File: src/rtl/xint_ctrl.sv
// rtl/xint_ctrl.sv - external interrupt controller: synchronizers, pending/mask/mode registers,
// fixed or rotating priority, IDLE/REQ/SERV request handshake with Wishbone register access.
module xint_ctrl #(
    parameter int NSRC        = 4,
    parameter int SYNC_STAGES = 2
) (
    input  logic            clk,
    input  logic            xint_clr,
    input  logic [NSRC-1:0] xint_src,
    output logic            irq_o,
    output logic [1:0]      irq_vec,
    input  logic            irq_ack,
    input  logic [1:0]      WB_ADRi,
    input  logic [7:0]      WB_DATi,
    output logic [7:0]      WB_DATo,
    input  logic            WB_WEi,
    input  logic            WB_CYCi,
    input  logic            WB_STBi,
    output logic            WB_ACKo
);

    typedef enum logic [1:0] {ST_IDLE, ST_REQ, ST_SERV} state_t;

    state_t          r_state;
    state_t          w_state_nxt;
    logic [NSRC-1:0] r_sync [SYNC_STAGES];
    logic [NSRC-1:0] r_sync_d;
    logic [NSRC-1:0] r_pend;
    logic [NSRC-1:0] r_en;
    logic [NSRC-1:0] r_edge_mode;
    logic            r_rot_en;
    logic [1:0]      r_last_eoi;
    logic            r_irq;
    logic [1:0]      r_vec;
    logic            r_ack;

    logic [NSRC-1:0] w_sync_last;
    logic [NSRC-1:0] w_rise;
    logic [NSRC-1:0] w_pend_nxt;
    logic [3:0]      w_cand;
    logic [1:0]      w_start;
    logic [1:0]      w_idx;
    logic [1:0]      w_grant;
    logic            w_any;
    logic            w_busy;
    logic            w_wb_hit;
    logic            w_wr;
    logic            w_wr_pend;
    logic            w_eoi;
    logic            w_take_ack;
    logic            w_unused;

    assign w_sync_last = r_sync[SYNC_STAGES-1];
    assign w_rise      = w_sync_last & ~r_sync_d;
    assign w_cand      = 4'(r_pend & r_en);
    assign w_any       = |w_cand;
    assign w_busy      = (r_state == ST_SERV);
    assign w_wb_hit    = WB_CYCi & WB_STBi & ~r_ack;
    assign w_wr        = w_wb_hit & WB_WEi;
    assign w_wr_pend   = w_wr & (WB_ADRi == 2'd0);
    assign w_eoi       = w_wr & (WB_ADRi == 2'd3) & w_busy;
    assign w_unused    = ^WB_DATi[7:5];

    assign irq_o   = r_irq;
    assign irq_vec = r_vec;
    assign WB_ACKo = r_ack;

    always_ff @(posedge clk or posedge xint_clr) begin
        if (xint_clr) begin
            for (int s = 0; s < SYNC_STAGES; s++) r_sync[s] <= '0;
            r_sync_d <= '0;
        end else begin
            r_sync[0] <= xint_src;
            for (int s = 1; s < SYNC_STAGES; s++) r_sync[s] <= r_sync[s-1];
            r_sync_d <= w_sync_last;
        end
    end

    // Scan from lowest to highest priority so the highest-priority candidate is written last.
    always_comb begin
        w_start = r_rot_en ? (r_last_eoi + 2'd1) : 2'd0;
        w_grant = 2'd0;
        w_idx   = 2'd0;
        for (int k = 3; k >= 0; k--) begin
            w_idx = w_start + 2'(k);
            if (w_cand[w_idx]) w_grant = w_idx;
        end
    end

    always_comb begin
        w_state_nxt = r_state;
        w_take_ack  = 1'b0;
        case (r_state)
            ST_IDLE: if (w_any) w_state_nxt = ST_REQ;
            ST_REQ: begin
                if (irq_ack) begin
                    w_state_nxt = ST_SERV;
                    w_take_ack  = 1'b1;
                end else if (!w_cand[r_vec]) begin
                    w_state_nxt = ST_IDLE;
                end
            end
            ST_SERV: if (w_eoi) w_state_nxt = ST_IDLE;
            default: w_state_nxt = ST_IDLE;
        endcase
    end

    // Edge sources: a new rising edge wins over a W1C or acknowledge clear in the same cycle.
    always_comb begin
        w_pend_nxt = r_pend;
        for (int i = 0; i < NSRC; i++) begin
            if (r_edge_mode[i]) begin
                w_pend_nxt[i] = (r_pend[i] & ~((w_wr_pend & WB_DATi[i]) |
                                (w_take_ack & (r_vec == 2'(i))))) | w_rise[i];
            end else begin
                w_pend_nxt[i] = w_sync_last[i];
            end
        end
    end

    always_ff @(posedge clk or posedge xint_clr) begin
        if (xint_clr) r_state <= ST_IDLE;
        else          r_state <= w_state_nxt;
    end

    always_ff @(posedge clk or posedge xint_clr) begin
        if (xint_clr) begin
            r_pend      <= '0;
            r_en        <= '0;
            r_edge_mode <= '0;
            r_rot_en    <= 1'b0;
            r_last_eoi  <= 2'd3;
            r_irq       <= 1'b0;
            r_vec       <= 2'd0;
            r_ack       <= 1'b0;
        end else begin
            r_pend <= w_pend_nxt;
            r_ack  <= w_wb_hit;
            r_irq  <= (w_state_nxt == ST_REQ);
            if (r_state == ST_IDLE && w_any) r_vec <= w_grant;
            if (w_eoi) r_last_eoi <= r_vec;
            if (w_wr && WB_ADRi == 2'd1) r_en <= WB_DATi[NSRC-1:0];
            if (w_wr && WB_ADRi == 2'd2) begin
                r_edge_mode <= WB_DATi[NSRC-1:0];
                r_rot_en    <= WB_DATi[4];
            end
        end
    end

    always_comb begin
        WB_DATo = 8'h00;
        case (WB_ADRi)
            2'd0: WB_DATo = 8'(r_pend);
            2'd1: WB_DATo = 8'(r_en);
            2'd2: WB_DATo = 8'({r_rot_en, r_edge_mode});
            2'd3: WB_DATo = {w_busy, 5'b00000, r_vec};
            default: WB_DATo = 8'h00;
        endcase
    end

endmodule
File: config.mk
export PLATFORM = ihp-sg13g2
export DESIGN_NAME = xint_ctrl
export DESIGN_NICKNAME = d
export VERILOG_FILES = /design/src/rtl/xint_ctrl.sv
export SDC_FILE = /design/constraint.sdc
export NUM_CORES = 1
export LEC_CHECK = 0
export BUFFER_PORTS_ARGS = -buffer_cell sg13g2_buf_2
export CAP_MARGIN = 20
export CORE_ASPECT_RATIO = 1.2
export CORE_MARGIN = 22
export CORE_UTILIZATION = 58
export CTS_CLUSTER_DIAMETER = 80
export DETAILED_ROUTE_END_ITERATION = 10
export PLACE_DENSITY = 0.85
export SLEW_MARGIN = 25
export SYNTH_ARGS = -nofsm -noshare
export SYNTH_HDL_FRONTEND = slang
export SYNTH_SLANG_ARGS = --single-unit
File: constraint.sdc
create_clock -name clk -period 2.2 [get_ports clk]
set_clock_uncertainty 0.05 [all_clocks]
set_input_delay 0.33 -clock clk [delete_from_list [all_inputs] [get_ports clk]]
set_output_delay 0.33 -clock clk [all_outputs]
set_load 0.02 [all_outputs]
==> metrics <==
Area growth syn-to-layout=13.10%; Rows=19; Netlist cell types=33; die area=around 13000 um2; I/O pin total=32; Mapped Cells=approximately 130; Die W=~110 um; max frequency=approximately 0.7 GHz; crit path cell chain=buf_2, buf_1, nor2b_1, nand2_1, o21ai_1, buf_2; Synth area leaders=dfrbpq_1, mux2_1, mux4_1, nand2_1, a221oi_1; min-delay src=r_sync[5]; top cell type's share of synthesized area=around 57%; vias in the first global route=1141; Die Height=between 100 and 150 um; Max rail drop VDD=about 3.7 mV; total gr overflow=0; crit path launch=WB_ADRi[0]; ratio of cells with drive above 1 in the final layout=between 20% and 30%; final setup vio count=0; Vias per Instance=6.800; Setup CP Type=in -> out; first drt pass iteration count=4; PwrDens=around 520 nW/um2; Root Buffer=buf_4; startpoint types=input port; DR vias=1156; number of max-fanout violations in the final report=0; final design area excluding fillers=around 3100 um2; Sink Count=32; largest net degree at the start of global routing=9; syn_area_per_cell=20.52 um2; hold crit path type=reg -> reg; number of DRC markers after the initial detailed-route iteration=between 70 and 80; maxcap violations=0; Buf+Inv Stages, Crit Path=3; Leak=102.6 nW; drt total wl=5.023 mm; R2R Path Start=WB_ACKo; global-route wire length before repair=between 7 and 8 mm; nature of the critical path endpoint=primary output; arrival time worst endpoint=1040 ps; min cycle time layout=~1400 ps; H-tree depth=3; Final GP Congestion=roughly 0.49; CP max-delay cell=buf_1; CP delay by family, top=buffers and inverters; CP max stage delay=around 200 ps; wire length per cell=between 20 and 30 um; DRC viols=0; CP required=between 1500 and 2000 ps; largest area contributor in the netlist=dfrbpq_1; core area=~4500 um2; setup TNS=0 ps; Hold Fails Final Rpt=0; Starting Density=about three fifths; post-DP HPWL=a little under 4 mm; All-Layer GR Usage=5.812%; Hold Buf Count CTS=0; port bufs=26; CTS tree=built; CTS Buffer Depth=2; max-slew violations=0; crit path max fanout=8; Nets=approximately 190; Tcrit/Tclk final=around 65%; antenna viol nets, final=0; register area share after synthesis=a little under three fifths; cts bufs inserted=9; Setup Buffers After CTS=0; RSZ-0062 raised after global routing=no; commonest non-fill, non-tap cell in the layout=dfrbpq_1; PostCTS Resize Cnt=0; placed inst area=roughly 3000 um2; total of fill cells in the finished design=225; tap cell count=0; worst slew pin tran=about 300 ps; Reg clk slew, reported paths=about 40 ps; Synth Register Bits=32; status=completed; initial antenna violation count=0; antenna cells=0; worst skew pair latency=roughly 210 ps; most frequent CP cell=buf_2; commonest non-fill, non-tap cells in the layout=dfrbpq_1, buf_2, nand2_1, mux2_1, buf_4; Synth Cell Area=about 2700 um2; Yosys warnings=1; relative slew slack=about 88%
metal layers:
layer,routed length (um),part of all wire (%),vias up,global-route usage [%]
Metal1,-,-,577,-
Metal2,2768,55,515,16.43
Metal5,0,0,-,0
Metal4,381,7.6,0,0.4264
Metal3,1873,37,64,7.570
cell families (layout without fill, tap and decap cells):
| kind of cell | count (synthesis) | after routing | share of synthesized area, % |
|---|---|---|---|
| simple gates | 51 | 51 | 17.82 |
| flops | 32 | 32 | 57.45 |
| compound gates | 22 | 22 | 9.173 |
| mux | 14 | 14 | 11.50 |
| buf+inv | 13 | 49 | 3.790 |
| other cells | 1 | 2 | 0.2660 |
final cells by class:
type	count	area, um2	area share [%]
inverters	9	50.80	1.646
repair buffers	31	272.2	8.818
flip-flops and latches	32	1568	50.79
clock buffers	9	130.6	4.233
multi-input cells	87	1051	34.04
tie cells	2	14.52	0.4703
final timing paths:
check                                 endpoint  depth (start not counted)  slack, ps
worst max-delay path                WB_DATo[3]                          6        780
worst min-delay path            w_sync_last[1]                          0        140
worst max register to register  r_edge_mode[3]                          3       1120
worst min register to register  w_sync_last[1]                          0        140
max in group asynchronous          r_sync_d[1]                          4       1270
min in group asynchronous       w_sync_last[2]                          2        310
Yosys cell counts, drive strengths merged:
cell and instances:
nand2b 2, nand2 16, nor2b 3, nand3 3
a22oi 2, o21ai 7, mux2 11, nor4 2
buf 4, a21oi 3, nand4 4, inv 9
or2 3, mux4 3, and2 5, a21o 4
or3 2, and3 1, nand3b 2, and4 1
tielo 1, nor2 5, dfrbpq 32, nor3 2
a221oi 6
stage by stage:
stage               instances  hold WS, ps  utilization, %  worst slack, ps  power [mW]
floorplan                 134        133.6               -             1058       1.215
global placement          161        135.5           65.95            789.5       1.310
detailed placement        161        134.2           65.95            784.5       1.331
CTS                       170        144.5           68.87            777.2       1.607
global route              170        133.6           68.87            703.0       1.662
finish                    170        144.0           68.87            780.6       1.602
worst register-to-register path, stage by stage (launching register included):
cell      delay, ps
dfrbpq_1        200
or3_2           230
nor3_2          260
mux2_1          230
registers in the layout (all words and copies together), names as in the netlist:
name / flops
r_last_eoi: 2
irq_o: 1
r_edge_mode: 4
r_sync: 4
r_rot_en: 1
w_sync_last: 4
r_en: 4
WB_ACKo: 1
r_state: 1
r_pend: 4
r_sync_d: 4
irq_vec: 2
where the power goes:
group | internal (mW) | switching (mW)
combinational | 0.150 | 0.155
sequential | 0.929 | 0.0946
clock | 0.149 | 0.124
total | 1.23 | 0.373
No activity file was read; power rests on OpenSTA's default activity.
